==> src/rtl/lru_update_unit.sv <==
// rtl/lru_update_unit.sv - LRU ordering read-modify-write controller (option: LRU_SKIP_MRU_WRITE_EN)
module lru_update_unit #(
    parameter int INDEX_W = 5
) (
    input  logic               clk,
    input  logic               rst_n,
    input  logic               access_valid,
    output logic               access_ready,
    input  logic [INDEX_W-1:0] access_index,
    input  logic [1:0]         access_way,
    output logic [1:0]         victim_way,
    output logic               update_done,
    output logic [INDEX_W-1:0] lru_index,
    input  logic [7:0]         lru_rdata,
    output logic               lru_write,
    output logic [7:0]         lru_wdata
);

    typedef enum logic {IDLE, UPDATE} state_t;

    localparam logic [7:0] INIT_ORDER = 8'b11100100;

    state_t             state, state_nxt;
    logic [INDEX_W-1:0] idx_q;
    logic [7:0]         wdata_q;
    logic [1:0]         victim_q;
    logic               accept;
    logic               skip;
    logic [7:0]         new_order;

    // Promote way to MRU; the first matching slot from the MRU end wins, so a
    // partially corrupt ordering still yields a deterministic result.
    function automatic logic [7:0] promote(input logic [7:0] ord, input logic [1:0] way);
        logic [7:0] res;
        if (ord[7:6] == way)
            res = ord;
        else if (ord[5:4] == way)
            res = {way, ord[7:6], ord[3:0]};
        else if (ord[3:2] == way)
            res = {way, ord[7:4], ord[1:0]};
        else if (ord[1:0] == way)
            res = {way, ord[7:2]};
        else begin
            case (way)
                2'd0:    res = {2'd0, 2'd3, 2'd2, 2'd1};
                2'd1:    res = {2'd1, 2'd3, 2'd2, 2'd0};
                2'd2:    res = {2'd2, 2'd3, 2'd1, 2'd0};
                default: res = {2'd3, 2'd2, 2'd1, 2'd0};
            endcase
        end
        return res;
    endfunction

`ifdef LRU_SKIP_MRU_WRITE_EN
    assign skip = (access_way == lru_rdata[7:6]);
`else
    assign skip = 1'b0;
`endif

    assign accept    = (state == IDLE) && access_valid;
    assign new_order = promote(lru_rdata, access_way);

    always_ff @(posedge clk or negedge rst_n) begin
        if (!rst_n)
            state <= IDLE;
        else
            state <= state_nxt;
    end

    always_comb begin
        state_nxt = state;
        case (state)
            IDLE:    if (accept && !skip) state_nxt = UPDATE;
            default: state_nxt = IDLE;
        endcase
    end

    always_comb begin
        access_ready = 1'b1;
        lru_index    = access_index;
        victim_way   = lru_rdata[1:0];
        lru_write    = 1'b0;
        update_done  = 1'b0;
        lru_wdata    = wdata_q;
        if (state == UPDATE) begin
            access_ready = 1'b0;
            lru_index    = idx_q;
            victim_way   = victim_q;
            lru_write    = 1'b1;
            update_done  = 1'b1;
        end
    end

    always_ff @(posedge clk or negedge rst_n) begin
        if (!rst_n) begin
            idx_q    <= '0;
            wdata_q  <= INIT_ORDER;
            victim_q <= 2'd0;
        end else if (state == IDLE) begin
            victim_q <= lru_rdata[1:0];
            if (accept) begin
                idx_q   <= access_index;
                wdata_q <= new_order;
            end
        end
    end

endmodule
==> config.mk <==
export PLATFORM = ihp-sg13g2
export DESIGN_NAME = lru_update_unit
export DESIGN_NICKNAME = d
export VERILOG_FILES = /design/src/rtl/lru_update_unit.sv
export SDC_FILE = /design/constraint.sdc
export NUM_CORES = 1
export LEC_CHECK = 0
export BUFFER_PORTS_ARGS = -buffer_cell sg13g2_buf_2
export CAP_MARGIN = 20
export CORE_AREA = 25 25 96 99
export CTS_BUF_LIST = sg13g2_buf_2
export DETAILED_ROUTE_END_ITERATION = 7
export DIE_AREA = 0 0 121 124
export SKIP_LAST_GASP = 1
export SLEW_MARGIN = 10
export SYNTH_ARGS = -nofsm -noshare
export SYNTH_HDL_FRONTEND = slang
export SYNTH_SLANG_ARGS = --single-unit
==> constraint.sdc <==
create_clock -name clk -period 3.3 [get_ports clk]
set_clock_uncertainty 0.2 [all_clocks]
set_input_delay 0.33 -clock clk [delete_from_list [all_inputs] [get_ports clk]]
set_output_delay 0.33 -clock clk [all_outputs]
set_load 0.01 [all_outputs]
==> reports/results.txt, run 1 <==
The flow ran to the end, and the final reports show no timing, DRC or antenna violations. Headroom to the max-slew limit came out at 90.3%. Measured against the total synthesized area, the mux share comes to 20.6%. At the pin with the least slew margin, the transition time is 0.242 ns. On the worst path, the slowest cell contributes a delay of 0.23 ns.

STA puts the critical path data required time at 2.77 ns. The worst hold path belongs to the class reg -> reg. The number of global-route vias before repair was 771.

Among all stages on the critical path, the largest delay is contributed by sg13g2_dfrbpq_1. The kind of critical path was reg -> out. For this design the static power due to leakage is 200 nW.

The HPWL after detailed placement is 2.88 mm. After detailed routing, the total wire length is 3.40 mm. The tools report the number of max-slew violations in the final report as 0. The logs give 0 for the number of gates resized after CTS and 718 for the total via count after detailed routing. By area, the combinational part of the netlist is dominated by multiplexers. After Yosys synthesis, and, or, nand and nor cells account for 7.93% of the synthesized area. Post-CTS timing repair inserted 0 buffers for setup. TritonCTS built the clock tree. Counting every instance in the synthesized netlist gives 87.

Synthesis instantiated 20 different standard cells from the library. The mean cell area of the mapped netlist came out at 19.2 µm². The clock drives 16 sinks.

The first global-routing pass estimated 5.19 mm of wire. The number of fill cells is 335, and the number of buffers and inverters on the critical path is 2. The tools report the endpoint of the worst register-to-register path as lru_wdata[3]$_DFFE_PN0P_.

Subtracting the final worst setup slack from the clock period gives 1.44 ns. The signal on the critical path passes through buf_1, mux2_1, buf_2. Global routing used 3.26% of the available tracks across all layers.

The critical path runs through a total of 3 cells. The total number of placement rows was 19; the total DRC errors in the routed layout was 0. Of the total power, combinational logic draws 21.2%. The area added between synthesis and finish works out to 18.7%. The flow inserted 0 tap cells. Setup repair after global routing left no endpoint under its margin. The kind of end point of the critical path is an output port. For this configuration, the core starts out at a cell density of 33.0%.

Broken down by cell family, the worst path's largest delay share belongs to buffers and inverters. Clock root buffer: sg13g2_buf_2. The internal power of the cells totals 0.379 mW.

TritonCTS created 5 clock buffers. The tools report the residual overflow from global routing as 0. The analysis attributes to net switching a power of 0.0950 mW. Using the TritonRoute via totals, the vias-per-cell ratio works out to 5.61. For the worst endpoint data arrival time, the log shows 0.91 ns. IR analysis of the VDD net gives a maximum drop of 1.52 mV. The tools report the start point of the critical path as state$_DFF_PN0_. Counting flops and latches in the post-synthesis netlist gives 16. Max-cap violations in this run came to 0. The most common library cell in the layout ignoring fill and taps is sg13g2_buf_2. The capture point of the critical path is victim_way[1]. Setup total negative slack on the finished layout was measured at 0 ns.

Highest net fanout along the worst path: 7. The tools report the end-of-flow core utilization as 39.1%. The top cell types in the final layout, fill and taps aside, are 40 x sg13g2_buf_2, 19 x sg13g2_mux2_1, 16 x sg13g2_dfrbpq_1, 9 x sg13g2_inv_1, 8 x sg13g2_xnor2_1. The logs give 123 for the cell count after placement and 0 for the initial antenna violation count. The worst setup path is launched from a flip-flop. The logs give 0 for the count of final hold-check violations and 2 for the depth of the CTS H-tree.

The run gives 0.17 ns as the insertion delay to the later sink of the worst-skew pair. Entering global routing, the biggest net connects 9 pins. The full die area came out at 0.0150 mm². The overall die height is 124 µm, and the clock-pin slew of the registers on the worst-case setup and hold paths is 0.05 ns.

The share of the Yosys chip area taken by registers is 46.9%. 0 antenna diodes ended up in the layout. The hold buffer count at cts was 0; the net count after synthesis was 105. The number of primary I/O pins came out at 36.

The final standard cell count with taps included and fillers excluded is 128, and the share of Yosys cell area claimed by the top area cell type is 46.9%. The biggest area contributor in the post-synthesis netlist is sg13g2_dfrbpq_1. Of the total power, the share spent switching nets is 20.0%. The per-cell routed wire length works out to 26.5 µm. Power comes to 0.474 mW. For this design the ratio of total power to cell area is 239 mW/mm².

The synthesized-area fraction occupied by ao, oa, aoi and oai cells was 9.01%; the number of DRC markers after the initial detailed-route iteration was 26. The tools report the total cell area at the placement stage as 0.00194 mm². Die outline width: 121 µm. The number of warning messages in the yosys log came out at 1. The count of nets left with antenna violations once routing finished came out at 0.

The run gives 0.00198 mm² as the final cell area excluding filler cells. The number of max-fanout violations in the final report is 0, and the quantity of I/O buffers inserted on ports is 35. The first TritonRoute pass finished after 4 iterations. After floorplanning, the core was sized to cover 0.00507 mm².

The run gives 64.3% as the sequential power share. In this run, the clock network consumes 14.6% of the power. The maximum number of buffers from clock root to sink was 2; the post-synthesis instance area was 0.00167 mm². Setup violations remaining at the end of the flow were counted as 0.

At the end of routability-driven placement, the weighted congestion stood at 0.527. The worst reg2reg path depth was 8; the post-route clock period utilization was 43.7%. Cells with a size suffix above 1 make up 32.8% of the layout.

After the last flow step, the layout net total stands at 148. The critical register-to-register path startpoint is state$_DFF_PN0_. For this run, the top clock speed supported by timing is 0.693 GHz. In this run the register-to-register setup slack is 2.00 ns. Of the total synthesized cell area, the portion taken by XOR and XNOR cells is 6.95%.

In the post-synthesis netlist, the biggest area contributors are sg13g2_dfrbpq_1 47%, sg13g2_mux2_1 21%, sg13g2_xnor2_1 6.9%.
registers in the layout, indices dropped and copies added (netlist names):
signal,flops
idx_q,5
state,1
victim_q,2
lru_wdata,8
per-layer routing:
metal	wire (µm)	track usage, %	vias up
Metal5	0	0	-
Metal4	144	0.184	0
Metal3	1420	4.74	14
Metal2	1830	8.48	315
Metal1	-	-	389
Yosys cell counts, drive strengths merged:
library cell and instances:
buf 5, mux2 19, nand3b 1, a22oi 3, a21o 1, and3 1, o21ai 5, nor2 3
nand4 1, and2 1, a21oi 5, dfrbpq 16, a221oi 1, nand2 8, xnor2 8, inv 9
worst min-delay path: cells and delay by family, from the launching register on:
kind	cells	cell delay, ns
flops	1	0.18
compound gates	1	0.04
simple gates	1	0.04
kinds of logic after synthesis:
logic type / count (synthesis)
flip-flops: 16
buffers and inverters: 14
AO/OA/AOI/OAI: 15
AND/OR/NAND/NOR: 15
multiplexers: 19
XOR/XNOR: 8
power groups by stage:
stage	sequential [mW]	combinational [mW]	clock, mW
after floorplan	0.308	0.0608	0
after global placement	0.308	0.102	0
after detailed placement	0.308	0.104	0
after CTS	0.305	0.103	0.0713
after global routing	0.307	0.112	0.0803
final	0.305	0.100	0.0691
layout make-up:
class / count / area, µm² / area share (%)
flip-flops and latches: 16 / 784 / 39.5
inverters: 9 / 49.0 / 2.47
multi-input cells: 57 / 744 / 37.5
repair buffers: 41 / 361 / 18.2
clock buffers: 5 / 45.4 / 2.29
stage by stage:
stage	worst slack, ns	hold WS (ns)
final	1.86	0.0931
after global routing	1.76	0.117
after floorplan	1.95	0.0625
after global placement	1.81	0.0760
after CTS	1.82	0.101
after detailed placement	1.78	0.0869
worst min-delay path by stage:
stage | start | to | slack, ns | depth (start not counted)
after CTS | lru_wdata[5]$_DFFE_PN1P_ | lru_wdata[5]$_DFFE_PN1P_ | 0.10 | 2
after global routing | lru_wdata[5]$_DFFE_PN1P_ | lru_wdata[5]$_DFFE_PN1P_ | 0.12 | 2
after detailed placement | lru_wdata[5]$_DFFE_PN1P_ | lru_wdata[5]$_DFFE_PN1P_ | 0.09 | 2
after global placement | lru_wdata[6]$_DFFE_PN1P_ | lru_wdata[6]$_DFFE_PN1P_ | 0.08 | 2
after floorplan | lru_wdata[6]$_DFFE_PN1P_ | lru_wdata[6]$_DFFE_PN1P_ | 0.06 | 2
final | lru_wdata[6]$_DFFE_PN1P_ | lru_wdata[6]$_DFFE_PN1P_ | 0.09 | 2
Power figures use the tool's default switching activity.
==> run 2: changes to the inputs <==
--- a/config.mk
+++ b/config.mk
@@ -5,6 +5,7 @@
 export SDC_FILE = /design/constraint.sdc
 export NUM_CORES = 1
 export LEC_CHECK = 0
+export ABC_AREA = 1
 export BUFFER_PORTS_ARGS = -buffer_cell sg13g2_buf_2
 export CAP_MARGIN = 20
 export CORE_AREA = 25 25 96 99
==> constraint.sdc (replaced) <==
create_clock -name clk -period 1.4 [get_ports clk]
set_clock_uncertainty 0.2 [all_clocks]
set_input_delay 0.14 -clock clk [delete_from_list [all_inputs] [get_ports clk]]
set_output_delay 0.14 -clock clk [all_outputs]
set_load 0.01 [all_outputs]
==> run 2 against run 1 <==
Compared with the run above: non-clock buffer count increased by 14; synthesized area is 1.7% higher; register-to-register slack lost 1.7 ns; sequential share of layout area fell by 4.1 points; die area unchanged; combinational power increased by 150%; cell count increased by 32%; count of clock-buffer cells in the layout is the same; flip-flop and latch count did not move; sequential power increased by 130%; via count up 23%.
==> reports/results.txt, run 2 <==
The per-cell routed wire length is 22.1 µm (was 26.5 µm). The number of sinks driven by the clock tree is 16 (unchanged). The count of final hold-check violations came out at 0 (unchanged). The tools report the reg2reg setup slack as 0.27 ns (was 2.00 ns). The kind of critical path was in -> reg (was reg -> out). The required time at the endpoint of the critical path was 1.26 ns (was 2.77 ns). The tools report the worst endpoint data arrival time as 1.18 ns (was 0.91 ns). The synthesized instance count came out at 115 (was 87). The run gives 3.46% (was 3.26%) as the overall fraction of global-route tracks in use. Insertion delay to the later sink of the worst-skew pair: 0.18 ns (was 0.17 ns). The worst hold-check path type was in -> reg (was reg -> reg). The share of Yosys cell area claimed by the top area cell type works out to 46.1% (was 46.9%). The highest net fanout along the worst path works out to 7 (unchanged).

The clock period minus final worst setup slack came out at 1.32 ns. Cell-by-cell trace of the critical path: dlygate4sd3_1, buf_2, xnor2_1, nand2_2, nand3_1, inv_2, nand3b_1, a21oi_1 (was buf_1, mux2_1, buf_2). The number of iterations in the first detailed-routing pass was 4 (unchanged); the cell depth of the worst setup path was 8 (was 3). The measured slew at the worst slew-check pin was 0.199 ns (was 0.242 ns). The quantity of I/O buffers inserted on ports was 35 (unchanged). The worst reg2reg path depth was 5 (was 8); the total cell area at the placement stage was 0.00198 mm² (was 0.00194 mm²).

Via density per instance: 5.24 (was 5.61). Endpoint of the worst register-to-register path: idx_q[1]$_DFFE_PN0P_ (was lru_wdata[3]$_DFFE_PN0P_). The count of max-cap constraint violations is 0 (unchanged), and the wire length on Metal3 is 1.66 mm (was 1.42 mm). The tools report the well tap count as 0 (unchanged).

The run gives 0 (unchanged) as the total DRC errors in the routed layout. The tools report the number of fill cells as 326 (was 335). The tools report the net count after synthesis as 133 (was 105). The number of max-slew violations in the final report is 0 (unchanged). Most common library cell in the layout ignoring fill and taps: sg13g2_buf_2 (unchanged). The most used flip-flop cell after synthesis is sg13g2_dfrbpq_1 (unchanged). The maximum number of buffers from clock root to sink was 2 (unchanged); the stage delay of the slowest cell on the critical path was 0.36 ns (was 0.23 ns). The area added between synthesis and finish is 30.2% (was 18.7%). Start point of the critical path: access_way[0] (was state$_DFF_PN0_). The largest delay contributor family on the critical path is buffers and inverters (unchanged). The tools report the count of distinct cell types in the synthesized netlist as 19 (was 20). The number of nets in the final layout is 189 (was 148). The ratio of cells with drive above 1 in the final layout was 29.0% (was 32.8%); the number of DRC markers after the initial detailed-route iteration was 29 (was 26). For the number of max-fanout violations in the final report, the log shows 0 (unchanged). The startpoint kind of the worst setup timing path is an input port (was a flip-flop). The depth of the CTS H-tree is 2 (unchanged), and the number of global-route vias before repair is 909 (was 771).

For the starting density of the core, the log shows 33.5% (was 33.0%). Number of buffers and inverters on the critical path: 3 (was 2). The residual overflow from global routing was 0 (unchanged); the register bit count reported by yosys was 16 (unchanged). The tools report the capture point of the critical path as lru_wdata[1]$_DFFE_PN0P_ (was victim_way[1]).

The logs give 92.1% (was 90.3%) for the worst max-slew margin expressed relative to the limit and 0 (unchanged) for the number of nets with antenna violations after routing. The run gives 9 (unchanged) as the largest net degree at the start of global routing. The estimated wirelength of the detail-placed design is 3.00 mm (was 2.88 mm), and the antenna diode count is 0 (unchanged). The post-synthesis instance area is 0.00170 mm² (was 0.00167 mm²), and the number of warning messages in the yosys log is 1 (unchanged). The flip-flop count of the largest register after layout is 8 (unchanged).

The setup-violating endpoint count in the final report is 0 (unchanged), and the first-pass GRT wire length is 5.57 mm (was 5.19 mm). The logs give 3.74 mm (was 3.40 mm) for the total wire length after detailed routing and 190 nW (was 200 nW) for the leakage power summed over all cells. For the sequential-to-total area share from yosys stat, the log shows 46.1% (was 46.9%). The logs give 2.06 mm (was 1.83 mm) for the wire length on Metal2 and 0 (unchanged) for the initial antenna violation count.

Most frequent cells in the layout: 42 x sg13g2_buf_2, 21 x sg13g2_nand2_1, 17 x sg13g2_inv_1, 16 x sg13g2_o21ai_1, 16 x sg13g2_dfrbpq_1 (was 40 x sg13g2_buf_2, 19 x sg13g2_mux2_1, 16 x sg13g2_dfrbpq_1, 9 x sg13g2_inv_1, 8 x sg13g2_xnor2_1). Most used standard cell by instance count after synthesis: sg13g2_nand2_1 (was sg13g2_mux2_1). Core box area: 0.00507 mm² (unchanged). The total number of placement rows was 19 (unchanged).

For the number of primary I/O pins, the log shows 36 (unchanged). The final cell area excluding filler cells was 0.00221 mm² (was 0.00198 mm²); the setup TNS was 0 ns (unchanged). Most instantiated cells after synthesis: 21 x sg13g2_nand2_1, 17 x sg13g2_inv_1, 16 x sg13g2_dfrbpq_1, 16 x sg13g2_o21ai_1, 9 x sg13g2_a21oi_1 (was 19 x sg13g2_mux2_1, 16 x sg13g2_dfrbpq_1, 9 x sg13g2_inv_1, 8 x sg13g2_xnor2_1, 6 x sg13g2_nand2_1).

The biggest area consumer among synthesized cells is sg13g2_dfrbpq_1 (unchanged). After layout, the worst path uses 94.5% of the clock period. Clock-pin slew of the registers on the worst-case setup and hold paths: 0.05 ns (about the same). The critical register-to-register path startpoint is state$_DFF_PN0_ (unchanged). The logs give 1.83 mV (was 1.52 mV) for the worst ir drop on vdd and 0.756 GHz for the upper clock frequency limit. For the total via count after detailed routing, the log shows 885 (was 718). The run finished with clean final reports.

The clock root buffer was sg13g2_buf_2 (unchanged). TritonCTS built the clock tree. The number of CTS-inserted buffers is 5 (unchanged). The kind of end point of the critical path was a flip-flop (was an output port).

Dominant cells by area after synthesis: sg13g2_dfrbpq_1 46%, sg13g2_nand2_1 9.0%, sg13g2_o21ai_1 8.5% (was sg13g2_dfrbpq_1 47%, sg13g2_mux2_1 21%, sg13g2_xnor2_1 6.9%). The mean cell area of the mapped netlist came out at 14.8 µm² (was 19.2 µm²). The final weighted congestion in routability-driven placement was 0.527 (about the same); the power density normalized to cell area was 505 mW/mm² (was 239 mW/mm²). The worst-path cell with the longest stage delay is sg13g2_dlygate4sd3_1 (was sg13g2_dfrbpq_1).

The run gives 0.0150 mm² (unchanged) as the full die area. Overall die height: 124 µm (unchanged). The die outline width works out to 121 µm (unchanged).

The Metal4 wire length came out at 18 µm (was 144 µm).
run 2: changes by cell type after synthesis, moves of 4 or more:
cell            before  now
sg13g2_a21oi_1       5    9
sg13g2_inv_1         9   17
sg13g2_mux2_1       19    2
sg13g2_o21ai_1       5   16
sg13g2_nand2_1       6   21
run 2: cell families after synthesis:
group           share of synthesized area [%]
xor+xnor                                 6.83
flops                                    46.1
simple gates                             19.3
buf+inv                                  11.6
mux                                      2.13
compound gates                           14.0
run 2: where the power goes:
part | switching [mW] | total [mW] | internal (mW)
logic | 0.129 | 0.246 | 0.118
clock network | 0.0928 | 0.163 | 0.0705
registers | 0.0183 | 0.709 | 0.690
total | 0.240 | 1.12 | 0.879
run 2: worst min path at each step:
stage                                         from                       end  slack (ns)  cells past startpoint
after global placement        idx_q[1]$_DFFE_PN0P_      idx_q[1]$_DFFE_PN0P_        0.08                      2
final                                access_way[1]  lru_wdata[7]$_DFFE_PN1P_       0.006                      2
after CTS                            access_way[1]  lru_wdata[7]$_DFFE_PN1P_      0.0003                      2
after detailed placement  lru_wdata[6]$_DFFE_PN1P_  lru_wdata[6]$_DFFE_PN1P_        0.08                      2
after floorplan                              rst_n      idx_q[0]$_DFFE_PN0P_        0.04                      0
after global routing                 access_way[1]  lru_wdata[7]$_DFFE_PN1P_       0.009                      2
run 2: per-layer routing:
layer | GRT usage [%] | part of all wire, %
Metal2 | 8.45 | 55
Metal3 | 5.64 | 44
Metal4 | 0 | 0.48
Metal5 | 0 | 0
run 2: worst reg2reg max path: cells and delay by family (launching register included):
| kind | cells | stage delay [ns] |
|---|---|---|
| AND/OR/NAND/NOR | 1 | 0.13 |
| buffers and inverters | 3 | 0.33 |
| flip-flops | 1 | 0.21 |
| AO/OA/AOI/OAI | 1 | 0.13 |
run 2: cell type report:
cell class / instances / area [µm²] / share of cell area (%)
clock buffers: 5 / 45.4 / 2.05
multi-input cells: 75 / 719 / 32.5
inverters: 18 / 99.8 / 4.51
flip-flops and latches: 16 / 784 / 35.4
repair buffers: 55 / 566 / 25.6
run 2: through the flow:
| step | cells | total power [mW] | hold WS [ns] | worst slack [ns] | util, % |
|---|---|---|---|---|---|
| 2_1_floorplan | 115 | 0.847 | 0.0370 | 0.370 | - |
| 3_3_place_gp | 152 | 0.943 | 0.0789 | 0.256 | 39.1 |
| 3_5_place_dp | 152 | 0.946 | 0.0828 | 0.247 | 39.1 |
| 4_1_cts | 168 | 1.13 | 0.000263 | 0.0757 | 43.5 |
| 5_1_grt | 169 | 1.18 | 0.00943 | -0.00651 | 43.7 |
| 6_report | 169 | 1.12 | 0.00580 | 0.0774 | 43.7 |
run 2: timing repair:
item / 4_1_cts / 5_1_grt
resized for setup: 0 / 1
endpoints found under the setup margin: 0 / 2
hold endpoints to repair: 13 / 0
hold buffers: 11 / 0
setup buffers: 0 / 1
==> run 3: changes to the inputs <==
==> constraint.sdc (replaced) <==
create_clock -name clk -period 1.4 [get_ports clk]
set_clock_uncertainty 0.2 [all_clocks]
set_input_delay 0.14 -clock clk [delete_from_list [all_inputs] [get_ports clk]]
set_output_delay 0.14 -clock clk [all_outputs]
set_load 0.02 [all_outputs]
==> run 3 against run 2 <==
Compared with the run above: via count shrank 0.23%; global-route usage grew 0.14 points; non-clock buffer count is the same; flip-flop and latch count is the same; combinational power grew 11%; register-to-register slack is essentially flat; setup slack lost 0.0092 ns; wire length grew 2.2%; largest power group unchanged.
==> reports/results.txt, run 3 (synthesis results as in run 2) <==
Overall fraction of global-route tracks in use: 3.60% (was 3.46%). The tools report the number of max-fanout violations in the final report as 0 (unchanged). The tools report the antenna diode count as 0 (unchanged). The total wire length after detailed routing was 3.82 mm (was 3.74 mm). For the total design power, the log shows 1.15 mW (was 1.12 mW). The starting density of the core was 33.5% (unchanged); the maximum number of buffers from clock root to sink was 2 (unchanged). The tools report the number of CTS-inserted buffers as 5 (unchanged). Full die area: 0.0150 mm² (unchanged).

The run gives 0.881 mW (was 0.879 mW) as the cell internal power dissipation. Startpoint kind of the worst setup timing path: an input port (unchanged). For the number of global-route vias before repair, the log shows 897 (was 909). The flip-flop count of the largest register after layout came out at 8 (unchanged).

The tools report the worst endpoint data arrival time as 1.18 ns (about the same). The total net switching power was 0.268 mW (was 0.240 mW). Number of buffers and inverters on the critical path: 2 (was 3). The run gives 23.8% (was 22.0%) as the part of the power in combinational logic. The count of max-cap constraint violations is 0 (unchanged), and the number of iterations in the first detailed-routing pass is 4 (unchanged). For the residual overflow from global routing, the log shows 0 (unchanged). The number of primary I/O pins is 36 (unchanged), and the total number of placement rows is 19 (unchanged).

The tools report the well tap count as 0 (unchanged). Worst path setup slack after routing: 0.0683 ns (was 0.0774 ns). Per-cell routed wire length: 22.6 µm (was 22.1 µm).

Clock power share: 14.3% (was 14.6%). For the setup TNS, the log shows 0 ns (unchanged). The core box area was 0.00507 mm² (unchanged). The final weighted congestion in routability-driven placement is 0.527 (about the same), and the leakage power summed over all cells is 191 nW (was 190 nW). The cell count after placement is 151 (was 152), and the highest net fanout along the worst path is 7 (unchanged). The ratio of cells with drive above 1 in the final layout came out at 29.0% (unchanged). The stage delay of the slowest cell on the critical path was 0.36 ns (about the same); the total via count after detailed routing was 883 (was 885).

The count of final hold-check violations was 0 (unchanged). Setup repair after global routing left no endpoint under its margin. The flow ran to the end, and the final reports show no timing, DRC or antenna violations. The logs give 189 (unchanged) for the number of nets in the final layout and 0.233 ns (was 0.247 ns) for the pre-CTS setup slack. Depth of the CTS H-tree: 2 (unchanged). The largest delay contributor family on the critical path is buffers and inverters (unchanged).

The logs give 3.44 mV (was 1.83 mV) for the worst ir drop on vdd and 0 (unchanged) for the initial antenna violation count. The upper clock frequency limit is 0.751 GHz (was 0.756 GHz). For the largest net degree at the start of global routing, the log shows 9 (unchanged).

The run gives 0 (unchanged) as the number of nets with antenna violations after routing. The clock root buffer was sg13g2_buf_2 (unchanged). The estimated wirelength of the detail-placed design is 3.16 mm (was 3.00 mm). The clock period minus final worst setup slack works out to 1.33 ns (was 1.32 ns). The share of total power consumed by net switching works out to 23.3% (was 21.4%).

The run gives 315 (was 326) as the number of fill cells. The clock-pin slew of the registers on the worst-case setup and hold paths is 0.05 ns (about the same), and the first-pass GRT wire length is 5.81 mm (was 5.57 mm). Kind of critical path: in -> reg (unchanged). TritonCTS built the clock tree. The overall die height came out at 124 µm (unchanged). Insertion delay to the later sink of the worst-skew pair: 0.18 ns (about the same). The kind of end point of the critical path is a flip-flop (unchanged). Most frequent cells in the layout: 41 x sg13g2_buf_2, 21 x sg13g2_nand2_1, 17 x sg13g2_inv_1, 16 x sg13g2_o21ai_1, 16 x sg13g2_dfrbpq_1 (was 42 x sg13g2_buf_2, 21 x sg13g2_nand2_1, 17 x sg13g2_inv_1, 16 x sg13g2_o21ai_1, 16 x sg13g2_dfrbpq_1). The worst hold-check path type is in -> reg (unchanged). Setup-violating endpoint count in the final report: 0 (unchanged).

The power density normalized to cell area was 514 mW/mm² (was 505 mW/mm²). The number of DRC markers after the initial detailed-route iteration is 33 (was 29). The sequential power share is 61.9% (was 63.4%). The tools report the number of max-slew violations in the final report as 0 (unchanged). The worst-path cell with the longest stage delay is sg13g2_dlygate4sd3_1 (unchanged). The tools report the total DRC errors in the routed layout as 0 (unchanged). The worst max-slew margin expressed relative to the limit is 92.0% (was 92.1%).

The area added between synthesis and finish is 31.6% (was 30.2%), and the via density per instance is 5.22 (was 5.24). The most common library cell in the layout ignoring fill and taps is sg13g2_buf_2 (unchanged). Required time at the endpoint of the critical path: 1.25 ns (was 1.26 ns). The measured slew at the worst slew-check pin was 0.201 ns (was 0.199 ns). The post-route clock period utilization is 95.1% (was 94.5%), and the number of sinks driven by the clock tree is 16 (unchanged). For the final standard cell count with taps included and fillers excluded, the log shows 169 (unchanged). The quantity of I/O buffers inserted on ports works out to 35 (unchanged). The die outline width was 121 µm (unchanged). Cell-by-cell trace of the critical path: dlygate4sd3_1, buf_2, xnor2_1, nand2_2, nand2_2, nor2_1, nor2_2, nand2_1, nand2_1, o21ai_1 (was dlygate4sd3_1, buf_2, xnor2_1, nand2_2, nand3_1, inv_2, nand3b_1, a21oi_1).
==> run 3: area by class of cell <==
cell class / count / area, µm² / share of cell area (%)
clock buffer: 5 / 45.4 / 2.03
inverter: 18 / 99.8 / 4.46
multi-input combinational: 75 / 719 / 32.1
sequential: 16 / 784 / 35.0
timing repair buffer: 55 / 590 / 26.4
==> run 3: stage by stage <==
step / area (µm²) / hold WS, ns / util [%]
6_report: 2240 / 0.0266 / 44.1
5_1_grt: 2240 / 0.0359 / 44.1
4_1_cts: 2210 / 0.00212 / 43.7
3_5_place_dp: 1970 / 0.0866 / 38.9
3_3_place_gp: 1970 / 0.0814 / 38.9
2_1_floorplan: 1700 / 0.0370 / -
==> run 3: worst paths after layout <==
kind / start / to / slack (ns) / cells past startpoint
setup / recovery: access_way[0] / lru_wdata[3]$_DFFE_PN0P_ / 0.07 / 10
hold / removal: lru_rdata[2] / lru_wdata[2]$_DFFE_PN1P_ / 0.03 / 4
setup reg to reg: state$_DFF_PN0_ / idx_q[3]$_DFFE_PN0P_ / 0.27 / 6
hold reg to reg: idx_q[0]$_DFFE_PN0P_ / idx_q[0]$_DFFE_PN0P_ / 0.10 / 2
max in group asynchronous: rst_n / lru_wdata[0]$_DFFE_PN0P_ / 0.38 / 3
min in group asynchronous: rst_n / lru_wdata[4]$_DFFE_PN0P_ / 0.35 / 2
==> run 3: worst register-to-register path, stage by stage, from the launching register on <==
cell	delay, ns
sg13g2_dfrbpq_1	0.23
sg13g2_inv_1	0.06
sg13g2_nand2_1	0.10
sg13g2_buf_2	0.14
sg13g2_buf_1	0.15
sg13g2_nand2_1	0.08
sg13g2_o21ai_1	0.04
==> run 3: power by group through the flow <==
stage / combinational, mW / sequential [mW] / clock [mW]
after floorplan: 0.144 / 0.727 / 0
after global placement: 0.250 / 0.717 / 0
after detailed placement: 0.257 / 0.719 / 0
after CTS: 0.277 / 0.712 / 0.169
after global routing: 0.303 / 0.717 / 0.189
final: 0.274 / 0.711 / 0.164
==> run 3: repair_timing <==
action	in CTS	in global routing
resized for setup	0	2
hold endpoints to repair	15	2
hold buffers	12	1
endpoints found under the setup margin	0	5
setup buffers	0	0
==> run 3: metal layers <==
metal	up-vias	wire length [µm]	track usage [%]
Metal1	485	-	-
Metal2	388	2150	9.28
Metal3	10	1620	5.49
Metal4	0	50	0
Metal5	-	0	0
